$ cat src/rtl/mem_init_loader_if.sv
`default_nettype none
// ============================================================================
// Module      : mem_init_loader_if
// Description : Record stream carrying byte/word writes into the loader.
// Revision    : 1.0 - initial release
// ============================================================================
interface mem_init_loader_if #(
    parameter int BPW = 4
) ();
    logic             in_valid;
    logic             in_ready;
    logic [31:0]      in_addr;
    logic             in_byte_mode;
    logic [8*BPW-1:0] in_data;
    logic [BPW-1:0]   in_be;

    modport master (
        output in_valid,
        output in_addr,
        output in_byte_mode,
        output in_data,
        output in_be,
        input  in_ready
    );

    modport slave (
        input  in_valid,
        input  in_addr,
        input  in_byte_mode,
        input  in_data,
        input  in_be,
        output in_ready
    );
endinterface
`default_nettype wire

$ cat src/rtl/mem_init_loader.sv
`default_nettype none
// ============================================================================
// Module      : mem_init_loader
// Description : Loads a banked SRAM array from a record stream or a pattern fill.
// Revision    : 1.0 - initial release
// ============================================================================
module mem_init_loader #(
    parameter int NUM_ROWS = 8,
    parameter int NUM_COLS = 8,
    parameter int BPW      = 4,
    parameter int LINES    = 128
) (
    input  wire logic                          clk,
    input  wire logic                          rst,
    mem_init_loader_if.slave                   stream,
    input  wire logic                          fill_start,
    input  wire logic [31:0]                   fill_base,
    input  wire logic [15:0]                   fill_len,
    input  wire logic [8*BPW-1:0]              fill_data,
    output logic [NUM_ROWS*NUM_COLS*BPW-1:0]   mem_we,
    output logic [$clog2(LINES)-1:0]           mem_line,
    output logic [8*BPW-1:0]                   mem_wdata,
    output logic                               done,
    output logic                               err_oor,
    output logic [15:0]                        wr_count
);
    localparam int c_LANE_W  = $clog2(BPW);
    localparam int c_COL_W   = $clog2(NUM_COLS);
    localparam int c_LINE_W  = $clog2(LINES);
    localparam int c_ROW_W   = $clog2(NUM_ROWS);
    localparam int ADDR_W    = c_LANE_W + c_COL_W + c_LINE_W + c_ROW_W;
    localparam int c_WORD_W  = ADDR_W - c_LANE_W;
    localparam int c_NB      = NUM_ROWS * NUM_COLS * BPW;
    localparam int c_SHIFT_W = $clog2(c_NB);

    typedef enum logic [0:0] {
        IDLE = 1'b0,
        FILL = 1'b1
    } state_t;

    state_t                r_state;
    state_t                w_state_next;

    // Fill pointer is a word address with one extra bit that flags "past the end".
    logic [c_WORD_W:0]     r_fill_word;
    logic [15:0]           r_fill_left;
    logic [8*BPW-1:0]      r_fill_data;

    logic [c_NB-1:0]       r_mem_we;
    logic [c_LINE_W-1:0]   r_mem_line;
    logic [8*BPW-1:0]      r_mem_wdata;
    logic                  r_done;
    logic                  r_err_oor;
    logic [15:0]           r_wr_count;

    logic                  w_accept;
    logic                  w_in_oor;
    logic                  w_wr_en;
    logic [c_WORD_W-1:0]   w_wr_word;
    logic [BPW-1:0]        w_wr_mask;
    logic [8*BPW-1:0]      w_wr_data;
    logic                  w_done;
    logic                  w_oor;
    logic                  w_fill_load;
    logic                  w_fill_step;
    logic [c_SHIFT_W-1:0]  w_shift;
    logic [c_NB-1:0]       w_we_next;
    logic                  w_unused;

    assign stream.in_ready = (r_state == IDLE) && !fill_start && !rst;
    assign w_accept        = stream.in_valid && stream.in_ready;
    assign w_in_oor        = |stream.in_addr[31:ADDR_W];
    assign w_unused        = &{1'b0, fill_base[c_LANE_W-1:0]};

    always_comb begin
        w_state_next = r_state;
        w_wr_en      = 1'b0;
        w_wr_word    = '0;
        w_wr_mask    = '0;
        w_wr_data    = '0;
        w_done       = 1'b0;
        w_oor        = 1'b0;
        w_fill_load  = 1'b0;
        w_fill_step  = 1'b0;
        case (r_state)
            IDLE: begin
                if (fill_start) begin
                    if (fill_len == 16'd0) begin
                        w_done = 1'b1;
                    end else begin
                        w_fill_load  = 1'b1;
                        w_state_next = FILL;
                    end
                end else if (w_accept) begin
                    if (w_in_oor) begin
                        w_oor = 1'b1;
                    end else begin
                        w_wr_en   = 1'b1;
                        w_wr_word = stream.in_addr[ADDR_W-1:c_LANE_W];
                        if (stream.in_byte_mode) begin
                            w_wr_mask = {{(BPW-1){1'b0}}, 1'b1} << stream.in_addr[c_LANE_W-1:0];
                            w_wr_data = {BPW{stream.in_data[7:0]}};
                        end else begin
                            w_wr_mask = stream.in_be;
                            w_wr_data = stream.in_data;
                        end
                    end
                end
            end
            FILL: begin
                // Length is exhausted before the range check, so a fill ending exactly at the top is clean.
                if (r_fill_left == 16'd0) begin
                    w_done       = 1'b1;
                    w_state_next = IDLE;
                end else if (r_fill_word[c_WORD_W]) begin
                    w_oor        = 1'b1;
                    w_done       = 1'b1;
                    w_state_next = IDLE;
                end else begin
                    w_wr_en     = 1'b1;
                    w_wr_word   = r_fill_word[c_WORD_W-1:0];
                    w_wr_mask   = '1;
                    w_wr_data   = r_fill_data;
                    w_fill_step = 1'b1;
                end
            end
            default: w_state_next = IDLE;
        endcase
    end

    // Bank index {row, col} scaled by the lane count locates the strobe group.
    always_comb begin
        w_shift   = {w_wr_word[c_WORD_W-1:c_COL_W+c_LINE_W], w_wr_word[c_COL_W-1:0], {c_LANE_W{1'b0}}};
        w_we_next = '0;
        if (w_wr_en) begin
            w_we_next = c_NB'(w_wr_mask) << w_shift;
        end
    end

    always_ff @(posedge clk) begin
        if (rst) begin
            r_state <= IDLE;
        end else begin
            r_state <= w_state_next;
        end
    end

    always_ff @(posedge clk) begin
        if (rst) begin
            r_fill_word <= '0;
            r_fill_left <= '0;
            r_fill_data <= '0;
            r_mem_we    <= '0;
            r_mem_line  <= '0;
            r_mem_wdata <= '0;
            r_done      <= 1'b0;
            r_err_oor   <= 1'b0;
            r_wr_count  <= '0;
        end else begin
            r_mem_we <= w_we_next;
            r_done   <= w_done;
            if (w_wr_en) begin
                r_mem_line  <= w_wr_word[c_COL_W+c_LINE_W-1:c_COL_W];
                r_mem_wdata <= w_wr_data;
            end
            if (w_oor) begin
                r_err_oor <= 1'b1;
            end
            if ((|w_we_next) && (r_wr_count != 16'hFFFF)) begin
                r_wr_count <= r_wr_count + 16'd1;
            end
            if (w_fill_load) begin
                r_fill_word <= {|fill_base[31:ADDR_W], fill_base[ADDR_W-1:c_LANE_W]};
                r_fill_left <= fill_len;
                r_fill_data <= fill_data;
            end else if (w_fill_step) begin
                r_fill_word <= r_fill_word + 1'b1;
                r_fill_left <= r_fill_left - 16'd1;
            end
        end
    end

    assign mem_we    = r_mem_we;
    assign mem_line  = r_mem_line;
    assign mem_wdata = r_mem_wdata;
    assign done      = r_done;
    assign err_oor   = r_err_oor;
    assign wr_count  = r_wr_count;
endmodule
`default_nettype wire

$ cat src/flat_wrapper.sv
// flat-port wrapper written by rule: the top's interface ports become plain ports
module mem_init_loader_flat 
#(
    parameter int NUM_ROWS = 8,
    parameter int NUM_COLS = 8,
    parameter int BPW      = 4,
    parameter int LINES    = 128
)
  (clk, rst, fill_start, fill_base, fill_len, fill_data, mem_we, mem_line, mem_wdata, done, err_oor, wr_count, stream_in_valid, stream_in_addr, stream_in_byte_mode, stream_in_data, stream_in_be, stream_in_ready);
  mem_init_loader_if #(.BPW(BPW)) stream_i ();
  input  wire logic clk;
  input  wire logic rst;
  input  wire logic fill_start;
  input  wire logic [31:0] fill_base;
  input  wire logic [15:0] fill_len;
  input  wire logic [8*BPW-1:0] fill_data;
  output logic [NUM_ROWS*NUM_COLS*BPW-1:0] mem_we;
  output logic [$clog2(LINES)-1:0] mem_line;
  output logic [8*BPW-1:0] mem_wdata;
  output logic done;
  output logic err_oor;
  output logic [15:0] wr_count;
  input wire logic [$bits(stream_i.in_valid)-1:0] stream_in_valid;
  input wire logic [$bits(stream_i.in_addr)-1:0] stream_in_addr;
  input wire logic [$bits(stream_i.in_byte_mode)-1:0] stream_in_byte_mode;
  input wire logic [$bits(stream_i.in_data)-1:0] stream_in_data;
  input wire logic [$bits(stream_i.in_be)-1:0] stream_in_be;
  output wire logic [$bits(stream_i.in_ready)-1:0] stream_in_ready;
  assign stream_i.in_valid = stream_in_valid;
  assign stream_i.in_addr = stream_in_addr;
  assign stream_i.in_byte_mode = stream_in_byte_mode;
  assign stream_i.in_data = stream_in_data;
  assign stream_i.in_be = stream_in_be;
  assign stream_in_ready = stream_i.in_ready;
  mem_init_loader #(.NUM_ROWS(NUM_ROWS), .NUM_COLS(NUM_COLS), .BPW(BPW), .LINES(LINES)) u_core (.clk(clk), .rst(rst), .stream(stream_i), .fill_start(fill_start), .fill_base(fill_base), .fill_len(fill_len), .fill_data(fill_data), .mem_we(mem_we), .mem_line(mem_line), .mem_wdata(mem_wdata), .done(done), .err_oor(err_oor), .wr_count(wr_count));
endmodule
$ cat config.mk
export PLATFORM = asap7
export DESIGN_NAME = mem_init_loader_flat
export DESIGN_NICKNAME = d
export VERILOG_FILES = /design/src/rtl/mem_init_loader_if.sv /design/src/rtl/mem_init_loader.sv /design/src/flat_wrapper.sv
export SDC_FILE = /design/constraint.sdc
export NUM_CORES = 1
export LEC_CHECK = 0
export BUFFER_PORTS_ARGS = -buffer_cell BUFx2_ASAP7_75t_R
export CAP_MARGIN = 20
export CELL_PAD_IN_SITES_DETAIL_PLACEMENT = 0
export CELL_PAD_IN_SITES_GLOBAL_PLACEMENT = 2
export CORE_MARGIN = 0.5
export CORE_UTILIZATION = 30
export CORNER = TC
export CTS_BUF_LIST = BUFx4_ASAP7_75t_R
export DETAILED_ROUTE_END_ITERATION = 7
export PLACE_DENSITY = 0.79
export SLEW_MARGIN = 20
export SYNTH_ARGS = -nofsm -noshare
export SYNTH_HDL_FRONTEND = slang
export SYNTH_SLANG_ARGS = --single-unit
$ cat constraint.sdc
# times in ps, capacitances in fF
create_clock -name clk -period 726 [get_ports clk]
set_input_delay 217.8 -clock clk [delete_from_list [all_inputs] [get_ports clk]]
set_output_delay 217.8 -clock clk [all_outputs]
set_load 1 [all_outputs]
==> impl_metrics.csv, run 1 <==
group,metric,value,unit
logic_synthesis,synthTopCellsByArea,"DFFHQNx1 48%, AND2x2 9.4%, INVx1 6.6%, AND3x1 4.7%, OA21x2 4.5%",
finish,fin_area,282,um^2
logic_synthesis,yosysMostFrequentCell,"DFFHQNx1",
critical_path,slowest_delay,56,ps
critical_path,crit_fanout,15,
logic_synthesis,yosysWarnings,1,
clock_tree,cts_buffer_depth,3,
grt,grtUsagem3,17.3,%
floorplan,num_io_pins,467,
clock_tree,htreeDepth,3,
grt,grt-busiest-layer,"M2",
logic_synthesis,async_reset_ff_share,0,%
placed_design,dpl.hpwl,4810,um
clock_tree,clk_pin_slew,17,ps
power_and_ir_drop,internal_power,941,uW
floorplan,die-area,821,um^2
critical_path,critPathLaunchType,"primary input",
critical_path,cp_slowest_cell,"OR4x2",
grt,grt_overflow_total,0,
sta,tightest_slew,242,ps
grt,grt_max_degree,78,
placed_design,place_area,271,um^2
logic_synthesis,seq_area_frac_synth,47.8,%
sta,hold_viol_final,0,
grt,use_m4,4.20,%
hold_path,holdPathEnd,"u_core.wr_count[15]$_SDFFE_PP0P_",
hold_path,hold-path-cell-count,1,
job,maxCapViolations,0,
critical_path,r2r-start,"u_core.r_fill_left[0]$_SDFFE_PP0P_",
grt,grt_pass1_wl,9480,um
critical_path,r2r_cells,14,
sta,setup_viol,0,
placed_design,portBuffers,464,
critical_path,crit_path_end_kind,"flip-flop",
critical_path,worstReg2RegEnd,"u_core.wr_count[14]$_SDFFE_PP0P_",
status,status,"complete, no violations",
sta,final.setup.tns,0,ps
power_and_ir_drop,power_frac_seq,51.1,%
sta,slew_violations,0,
logic_synthesis,synth_cell_types,37,
hold_path,hp-class,"reg -> reg",
grt,grt_util_m2,21.2,%
clock_tree,numCtsBuffers,69,
clock_tree,cts_root_buf,"BUFx4",
floorplan,initial_utilization,30.2,%
clock_tree,cts_tree,"done",
logic_synthesis,yosys_register_bits,376,
critical_path,cp_data_required_time,816,ps
logic_synthesis,synth_fp_nets,1978,
power_and_ir_drop,p_leak,0.292,uW
logic_synthesis,synth.top_cells.by_count,"376 x DFFHQNx1, 347 x INVx1, 246 x AND2x2",
drt,routed-via-count,17600,
power_and_ir_drop,vdd_drop_max,1.06,mV
floorplan,dieHeight,28.6,um
drt,postRouteAntennaNets,0,
sta,period_share,92.3,%
drt,drt_wl_total,6500,um
drt,wl_per_cell,2.46,um
power_and_ir_drop,power_frac_clock,38.0,%
critical_path,cp_cell_sequence,"BUFx2 -> OR4x1 -> OR3x1 -> OR4x1 -> OA211x2 -> AND2x2 -> OR2x2 -> AO32x1 -> OR5x1 -> OR5x1 -> OR4x2 -> BUFx6f -> AO21x1 -> OA211x2",
power_and_ir_drop,swShare,24.9,%
drt,drc,0,
power_and_ir_drop,power_density,4440,nW/um^2
finish,syn_to_final_growth,23.1,%
critical_path,critPathKind,"in -> reg",
power_and_ir_drop,power.total,1250,uW
finish,num_antenna_cells,0,
clock_tree,cts_setup_buffers,0,
logic_synthesis,synthCells,1825,
finish,nFillCells,3729,
drt,drt_iter0_drc,459,
drt,vias_per_cell,6.67,
logic_synthesis,synth_top_area_cell,"DFFHQNx1",
sta,post-route-min-period,670,ps
sta,max_slew_margin,24.5,%
finish,nNetsFinal,2491,
floorplan,rows,102,
critical_path,critPathArrivalTime,761,ps
logic_synthesis,synthesis.area,229,um^2
clock_tree,postCtsHoldBufs,0,
sta,fmax,1490,MHz
drt,first_pass_iters,4,
floorplan,die_w,28.6,um
clock_tree,clk_latency,104,ps
finish,drive_above_1_share,47.4,%
power_and_ir_drop,switchingPower,312,uW
clock_tree,clock-sinks,376,
grt,groute.usage.overall,9.31,%
floorplan,design.core.area,760,um^2
logic_synthesis,synth_ff_type,"DFFHQNx1",
clock_tree,cts-resized-gates,0,
critical_path,rrSetupSlack,90,ps
logic_synthesis,synth.top_cell.area_share,47.8,%
logic_synthesis,synth_area_per_cell,0.126,um^2
placed_design,gp_congestion,0.616,
finish,final_util,37.1,%
sta,finClkSkew,8.42,ps
power_and_ir_drop,share_comb_of_total_power,10.9,%
sta,rsz0062_at_grt,"false",
hold_path,min_from,"u_core.wr_count[15]$_SDFFE_PP0P_",
grt,grt_pass1_vias,16400,
## final cells by class
cell class | count | area (um^2) | area share, %
clock buffers | 98 | 10.0 | 3.54
multi-input cells | 966 | 94.3 | 33.4
inverters | 348 | 15.3 | 5.41
flip-flops and latches | 376 | 110 | 38.8
repair buffers | 577 | 44.5 | 15.8
clock inverters | 17 | 1.14 | 0.403
well taps | 256 | 7.46 | 2.64
## layer usage
layer  wire [um]  part of all wire (%)  up-vias
M1             -                     -     6868
M2          2600                    40     9171
M3          2870                    44     1233
M4           733                    11      314
M5           292                   4.5        4
M6             1                 0.015        0
M7             0                     0        -
## worst max-delay path: cells and delay by family
family,cells,cell delay [ps]
simple gates,8,338
compound gates,4,147
buf+inv,2,49
## worst max path at each step
stage | start | to | slack [ps]
floorplan | stream_in_addr[17] | u_core.wr_count[14]$_SDFFE_PP0P_ | -3
global route | stream_in_addr[26] | u_core.wr_count[14]$_SDFFE_PP0P_ | 58
CTS | stream_in_addr[17] | u_core.wr_count[14]$_SDFFE_PP0P_ | 67
finish | stream_in_addr[17] | u_core.wr_count[14]$_SDFFE_PP0P_ | 56
detailed placement | stream_in_addr[17] | u_core.wr_count[14]$_SDFFE_PP0P_ | -37
global placement | stream_in_addr[17] | u_core.wr_count[14]$_SDFFE_PP0P_ | -36
## flip-flops by register name, indices dropped and copies added (netlist names)
name                flops
u_core.mem_we         256
u_core.mem_wdata       32
u_core.r_fill_data     32
u_core.r_fill_left     16
u_core.wr_count        16
u_core.r_fill_word     14
u_core.mem_line         7
u_core.done             1
u_core.err_oor          1
u_core.r_state          1
## cell families after synthesis
logic type | share of synthesized area [%]
compound gates | 15.9
xor+xnor | 0.909
buf+inv | 11.2
flops | 47.8
simple gates | 24.2
## layout by cell type, fill, tap and decap left out, types with 77 or more instances in the layout
cell type | netlist | final
BUFx3 | 5 | 101
DFFHQNx1 | 376 | 376
OA21x2 | 102 | 102
NAND2x1 | 79 | 77
INVx1 | 347 | 347
AND3x1 | 122 | 122
BUFx2 | 123 | 464
AO21x1 | 101 | 100
BUFx4 | 0 | 98
AND2x2 | 246 | 245
## power groups by stage
stage               Sequential (uW)  Clock [uW]  Combinational, uW
finish                          641         476                136
global route                    641         507                143
CTS                             641         483                136
detailed placement              663           0                136
global placement                663           0                135
floorplan                       661           0                101
## per-stage QoR
stage / setup WS (ps) / hold slack [ps] / cells
5_1_grt: 58.2 / 56.2 / 2638
6_report: 55.9 / 53.4 / 2638
3_5_place_dp: -37.1 / 53.7 / 2523
4_1_cts: 66.9 / 53.8 / 2638
2_1_floorplan: -2.72 / 51.9 / 1825
3_3_place_gp: -35.9 / 53.3 / 2523
No activity file was read; power rests on OpenSTA's default activity.
==> inputs of run 2 (changes only) <==
--- a/config.mk
+++ b/config.mk
@@ -5,16 +5,18 @@
 export SDC_FILE = /design/constraint.sdc
 export NUM_CORES = 1
 export LEC_CHECK = 0
+export ABC_AREA = 1
 export BUFFER_PORTS_ARGS = -buffer_cell BUFx2_ASAP7_75t_R
 export CAP_MARGIN = 20
 export CELL_PAD_IN_SITES_DETAIL_PLACEMENT = 0
 export CELL_PAD_IN_SITES_GLOBAL_PLACEMENT = 2
+export CORE_ASPECT_RATIO = 0.6
 export CORE_MARGIN = 0.5
 export CORE_UTILIZATION = 30
 export CORNER = TC
 export CTS_BUF_LIST = BUFx4_ASAP7_75t_R
 export DETAILED_ROUTE_END_ITERATION = 7
-export PLACE_DENSITY = 0.79
+export PLACE_DENSITY = 0.77
 export SLEW_MARGIN = 20
 export SYNTH_ARGS = -nofsm -noshare
 export SYNTH_HDL_FRONTEND = slang
==> run 2 against run 1 <==
Power is 5.6% higher; clock skew is 1.3 ps lower; maximum frequency is 3.1% higher; critical path type is now reg -> reg.
==> impl_metrics.csv, run 2 <==
group,metric,value,unit
logic_synthesis,synthesis.area,277,um^2
critical_path,crit_fanout,19,
clock_tree,postCtsHoldBufs,0,
drt,drt_wl_total,7710,um
critical_path,cp_data_required_time,820,ps
floorplan,die_w,40.2,um
drt,vias_per_cell,6.82,
logic_synthesis,synth_cell_types,41,
finish,final_common_cell,"INVx1",
sta,fmax,1540,MHz
sta,rsz0062_at_grt,"false",
sta,max_slew_margin,22.3,%
grt,grt_overflow_total,0,
drt,drc,0,
grt,grt_pass1_wl,11200,um
power_and_ir_drop,internal_power,958,uW
clock_tree,numCtsBuffers,66,
sta,tightest_slew,249,ps
clock_tree,cts_root_buf,"BUFx4",
clock_tree,cts_setup_buffers,0,
drt,postRouteAntennaNets,0,
logic_synthesis,synth.top_cells.by_count,"522 x INVx1, 376 x DFFHQNx1, 260 x AND3x1",
power_and_ir_drop,power.total,1320,uW
clock_tree,htreeDepth,3,
clock_tree,cts-resized-gates,0,
logic_synthesis,yosys_register_bits,376,
drt,drt_iter0_drc,369,
logic_synthesis,synthCells,2237,
logic_synthesis,yosysWarnings,1,
drt,routed-via-count,20900,
floorplan,dieHeight,24.5,um
logic_synthesis,synth_fp_nets,2390,
logic_synthesis,synthTopCellsByArea,"DFFHQNx1 40%, INVx1 8.2%, AND3x1 8.2%, NAND3x1 7.1%, AOI21x1 5.8%",
power_and_ir_drop,power_frac_clock,34.3,%
finish,largest_reg_flops,256,
floorplan,num_io_pins,467,
clock_tree,cts_buffer_depth,3,
sta,post-route-min-period,650,ps
finish,seq_area,110,um^2
clock_tree,clk_latency,109,ps
placed_design,portBuffers,464,
power_and_ir_drop,swShare,27.6,%
finish,nNetsFinal,2966,
finish,nFillCells,4530,
power_and_ir_drop,p_leak,0.330,uW
sta,final.setup.tns,0,ps
placed_design,gp_congestion,0.589,
logic_synthesis,synth_area_per_cell,0.124,um^2
floorplan,design.core.area,909,um^2
finish,num_antenna_cells,0,
drt,wl_per_cell,2.52,um
status,status,"complete, no violations",
power_and_ir_drop,power_density,3940,nW/um^2
job,maxCapViolations,0,
logic_synthesis,seq_area_frac_synth,39.6,%
grt,grt_pass1_vias,19700,
finish,mostFrequentLayoutCells,"518 x INVx1, 464 x BUFx2, 376 x DFFHQNx1, 260 x AND3x1, 147 x BUFx3",
power_and_ir_drop,share_comb_of_total_power,16.7,%
power_and_ir_drop,switchingPower,365,uW
sta,hold_viol_final,0,
floorplan,initial_utilization,30.4,%
sta,finClkSkew,7.15,ps
critical_path,critPathArrivalTime,744,ps
finish,syn_to_final_growth,21.4,%
placed_design,dpl.hpwl,5900,um
critical_path,critPathKind,"reg -> reg",
clock_tree,clock-sinks,376,
clock_tree,cts_tree,"done",
power_and_ir_drop,power_frac_seq,49.1,%
critical_path,critPathLaunchType,"flip-flop",
logic_synthesis,yosysMostFrequentCell,"INVx1",
sta,period_share,89.6,%
logic_synthesis,synth_ff_type,"DFFHQNx1",
logic_synthesis,async_reset_ff_share,0,%
hold_path,hold-path-cell-count,1,
drt,first_pass_iters,6,
critical_path,r2r_cells,19,
critical_path,crit_path_end_kind,"flip-flop",
clock_tree,clk_pin_slew,18,ps
floorplan,rows,86,
sta,setup_viol,0,
grt,groute.usage.overall,9.30,%
finish,drive_above_1_share,35.2,%
sta,slew_violations,0,
power_and_ir_drop,vdd_drop_max,1.03,mV
hold_path,hp-class,"reg -> reg",
logic_synthesis,synth_top_area_cell,"DFFHQNx1",
floorplan,die-area,986,um^2
logic_synthesis,synth.top_cell.area_share,39.6,%
finish,multiInputGateArea,131,um^2
grt,grt_max_degree,129,
==> run 2: cell count changes after synthesis, sizes merged, moves of 21 or more <==
cell,change
OA21,-35
NOR2,+102
NAND3,+125
AND3,+137
NOR3,+33
AND4,-35
AOI21,+125
AND2,-176
AO32,-21
OAI21,+23
INV,+180
OR4,-23
==> run 2: final timing paths <==
kind | from | to | slack (ps)
worst max-delay path | u_core.r_fill_left[0]$_SDFFE_PP0P_ | u_core.wr_count[4]$_SDFFE_PP0P_ | 76
worst min-delay path | u_core.wr_count[15]$_SDFFE_PP0P_ | u_core.wr_count[15]$_SDFFE_PP0P_ | 55
worst max register to register | u_core.r_fill_left[0]$_SDFFE_PP0P_ | u_core.wr_count[4]$_SDFFE_PP0P_ | 76
worst min register to register | u_core.wr_count[15]$_SDFFE_PP0P_ | u_core.wr_count[15]$_SDFFE_PP0P_ | 55
==> run 2: through the flow <==
step / worst slack [ps] / util, % / hold WS, ps / instance area, um^2 / std cells
2_1_floorplan: 54.9 / - / 51.6 / 277 / 2237
3_3_place_gp: -25.0 / 35.7 / 53.5 / 324 / 2957
3_5_place_dp: -32.7 / 35.7 / 54.3 / 324 / 2957
4_1_cts: 91.6 / 36.8 / 54.9 / 334 / 3062
5_1_grt: 57.7 / 37.0 / 57.1 / 336 / 3066
6_report: 75.8 / 37.0 / 54.6 / 336 / 3066
==> run 2: metal layers <==
metal  wire [um]  part of all wire [%]  GRT usage [%]  up-vias
M1             -                     -              -     8176
M6             0                     0              0        0
M7             0                     0              0        -
M2          3420                    44           23.0    11000
M4           735                   9.5           4.15      448
M3          3150                    41           15.6     1231
M5           412                   5.3           3.27        4
==> run 2: layout make-up <==
type	count	area share, %
flip-flops and latches	376	32.6
multi-input cells	1183	39.1
inverters	528	6.98
repair buffers	658	16.4
well taps	216	1.87
clock buffers	91	2.76
clock inverters	14	0.260
==> run 2: power groups by stage <==
stage | registers, uW | clock network, uW | logic, uW
after global routing | 649 | 486 | 231
after detailed placement | 672 | 0 | 216
final | 650 | 453 | 220
after global placement | 672 | 0 | 213
after floorplan | 670 | 0 | 172
after CTS | 650 | 462 | 216
==> run 2: kinds of logic (layout without fill, tap and decap cells) <==
| logic type | after synthesis | after routing | synth area share (%) |
|---|---|---|---|
| xor gates and xnor gates | 13 | 13 | 0.753 |
| DFF | 376 | 376 | 39.6 |
| AOI/OAI and AO/OA | 408 | 408 | 16.4 |
| and+or+nand+nor | 762 | 762 | 30.4 |
| buffers and inverters | 678 | 1291 | 12.9 |
==> run 2: critical path: stages (launching register included) <==
cell      delay, ps
DFFHQNx1         69
AND4x2           53
NAND2x2          17
OAI21x1          45
BUFx3            49
OAI22x1          27
BUFx6f           47
NOR3x1           56
NAND3x1          30
AOI21x1          20
NOR2x1           16
NAND2x1          16
NOR2x1           12
NAND2x1          23
NOR2x1           24
NAND2x2          22
OAI21x1          15
BUFx6f           30
AND2x4           27
NOR2x2            9
==> inputs of run 3 (changes only) <==
==> constraint.sdc (replaced) <==
# times in ps, capacitances in fF
create_clock -name clk -period 530 [get_ports clk]
set_input_delay 159 -clock clk [delete_from_list [all_inputs] [get_ports clk]]
set_output_delay 159 -clock clk [all_outputs]
set_load 1 [all_outputs]
==> run 3 against run 2 <==
Cell count increased by 2.7%; clock power is 40% higher; clock-buffer cell count up 3; die area did not move; the flow now finishes with violations (negative setup slack); power up 40%; cell area grew 3.6%; flip-flop and latch count stayed put; worst setup slack got worse by 120 ps; routed wire length is 2.7% higher; largest cell class unchanged.
==> impl_metrics.csv, run 3 (synthesis results as in run 2) <==
group,metric,value,unit
status,status,"finished with violations",
status,violations,"negative setup slack",
finish,nNetsFinal,3046,
clock_tree,htreeDepth,3,
clock_tree,postCtsHoldBufs,0,
drt,vias_per_cell,6.80,
finish,fin_cells,3149,
sta,fin_ws,-42.9,ps
sta,final.setup.tns,-562,ps
finish,num_antenna_cells,0,
critical_path,cp_data_required_time,624,ps
grt,grt_max_degree,129,
drt,drt_iter0_drc,339,
sta,post-route-min-period,573,ps
drt,routed-via-count,21400,
clock_tree,clk_latency,110,ps
drt,wl_per_cell,2.52,um
floorplan,rows,86,
placed_design,gp_congestion,0.588,
sta,fmax,1750,MHz
sta,finClkSkew,7.58,ps
sta,slew_violations,0,
drt,drc,0,
finish,syn_to_final_growth,25.8,%
placed_design,dpl.hpwl,6050,um
clock_tree,clock-sinks,376,
drt,drt_wl_total,7920,um
sta,max_slew_margin,27.4,%
critical_path,crit_path_end_kind,"flip-flop",
clock_tree,cts_root_buf,"BUFx4",
drt,dr_wl_m3,3290,um
grt,grt_overflow_total,0,
critical_path,r2r_cells,21,
critical_path,critPathKind,"in -> reg",
critical_path,critPathArrivalTime,666,ps
power_and_ir_drop,power_density,5320,nW/um^2
placed_design,portBuffers,464,
drt,drt-m2-wl,3490,um
drt,first_pass_iters,4,
sta,hold_viol_final,0,
sta,setup_viol,16,
hold_path,hold-path-cell-count,1,
clock_tree,cts_buffer_depth,3,
finish,final_common_cell,"INVx1",
floorplan,design.core.area,909,um^2
job,maxCapViolations,0,
grt,grt_pass1_vias,19900,
power_and_ir_drop,vdd_drop_max,1.77,mV
hold_path,hp-class,"reg -> reg",
finish,drive_above_1_share,38.1,%
critical_path,critPathLaunchType,"primary input",
power_and_ir_drop,power.total,1850,uW
finish,largest_reg_flops,256,
placed_design,dp_cells,3021,
floorplan,initial_utilization,30.4,%
clock_tree,cts_tree,"done",
sta,period_share,108,%
drt,wl_m4,760,um
floorplan,die-area,986,um^2
sta,rsz0062_at_grt,"true",
floorplan,num_io_pins,467,
clock_tree,clk_pin_slew,19,ps
grt,grt_pass1_wl,11500,um
finish,mostFrequentLayoutCells,"517 x INVx1, 464 x BUFx2, 376 x DFFHQNx1, 260 x AND3x1, 202 x BUFx3",
sta,tightest_slew,232,ps
floorplan,dieHeight,24.5,um
critical_path,crit_fanout,23,
power_and_ir_drop,p_leak,0.349,uW
floorplan,die_w,40.2,um
clock_tree,numCtsBuffers,67,
drt,postRouteAntennaNets,0,
finish,final_util,38.3,%
grt,groute.usage.overall,9.55,%
-- run 3: changes by cell type in the layout (fill, tap and decap cells not counted), sizes merged --
cell,before,now
INV,542,543
BUF,749,831
-- run 3: layout make-up --
cell class / instances / area [um^2]
Sequential cell: 376 / 110
Timing Repair Buffer: 737 / 62.9
Multi-Input combinational cell: 1183 / 135
Fill cell: 4530 / 561
Clock buffer: 94 / 9.59
Inverter: 528 / 23.5
Tap cell: 216 / 6.30
Clock inverter: 15 / 0.991
-- run 3: power breakdown --
group          switching, uW  internal, uW
clock network            314           322
logic                    185           144
registers               14.7           873
total                    513          1340
-- run 3: what timing repair did --
item,4_1_cts,5_1_grt
gates cloned,2,0
endpoints found under the setup margin,16,16
pin swaps,21,2
gates resized for setup,28,5
setup buffers,15,0
-- run 3: path summary, 6_finish.rpt --
check                           slack, ps                                to                              from
worst max-delay path                  -43   u_core.wr_count[5]$_SDFFE_PP0P_                        fill_start
worst min-delay path                   55  u_core.wr_count[15]$_SDFFE_PP0P_  u_core.wr_count[15]$_SDFFE_PP0P_
worst max register to register        -34   u_core.wr_count[4]$_SDFFE_PP0P_         u_core.r_state$_SDFF_PP0_
worst min register to register         55  u_core.wr_count[15]$_SDFFE_PP0P_  u_core.wr_count[15]$_SDFFE_PP0P_
-- run 3: critical path, stage by stage --
cell     delay [ps]
BUFx2            20
INVx6             9
NAND2x2          13
NOR2x2           15
AND2x4           24
NAND3x2          25
INVx2            21
AOI22x1          21
BUFx6f           24
INVx4            19
BUFx24           34
NAND3x1          46
AOI21x1          20
NOR2x1           15
NAND2x1          12
NOR2x1           16
NAND2x1          16
NOR2x1           21
NAND2x2          15
OAI21x1          29
BUFx6f           33
OAI21x1          17
NOR2x2           13
-- run 3: per-layer routing --
layer	vias to the layer above	share of wire, %	track usage (%)
M5	6	4.8	2.86
M2	11400	44	23.9
M7	-	0	0
M1	8315	-	-
M3	1290	42	16.3
M6	2	0	0
M4	431	9.6	4.09
-- run 3: metrics by stage --
stage	setup WS (ps)	area, um^2	hold slack [ps]
2_1_floorplan	-70.5	279	51.4
3_3_place_gp	-133	332	53.5
3_5_place_dp	-139	332	54.3
4_1_cts	-20.1	347	55.1
5_1_grt	-51.7	348	55.3
6_report	-42.9	348	54.7
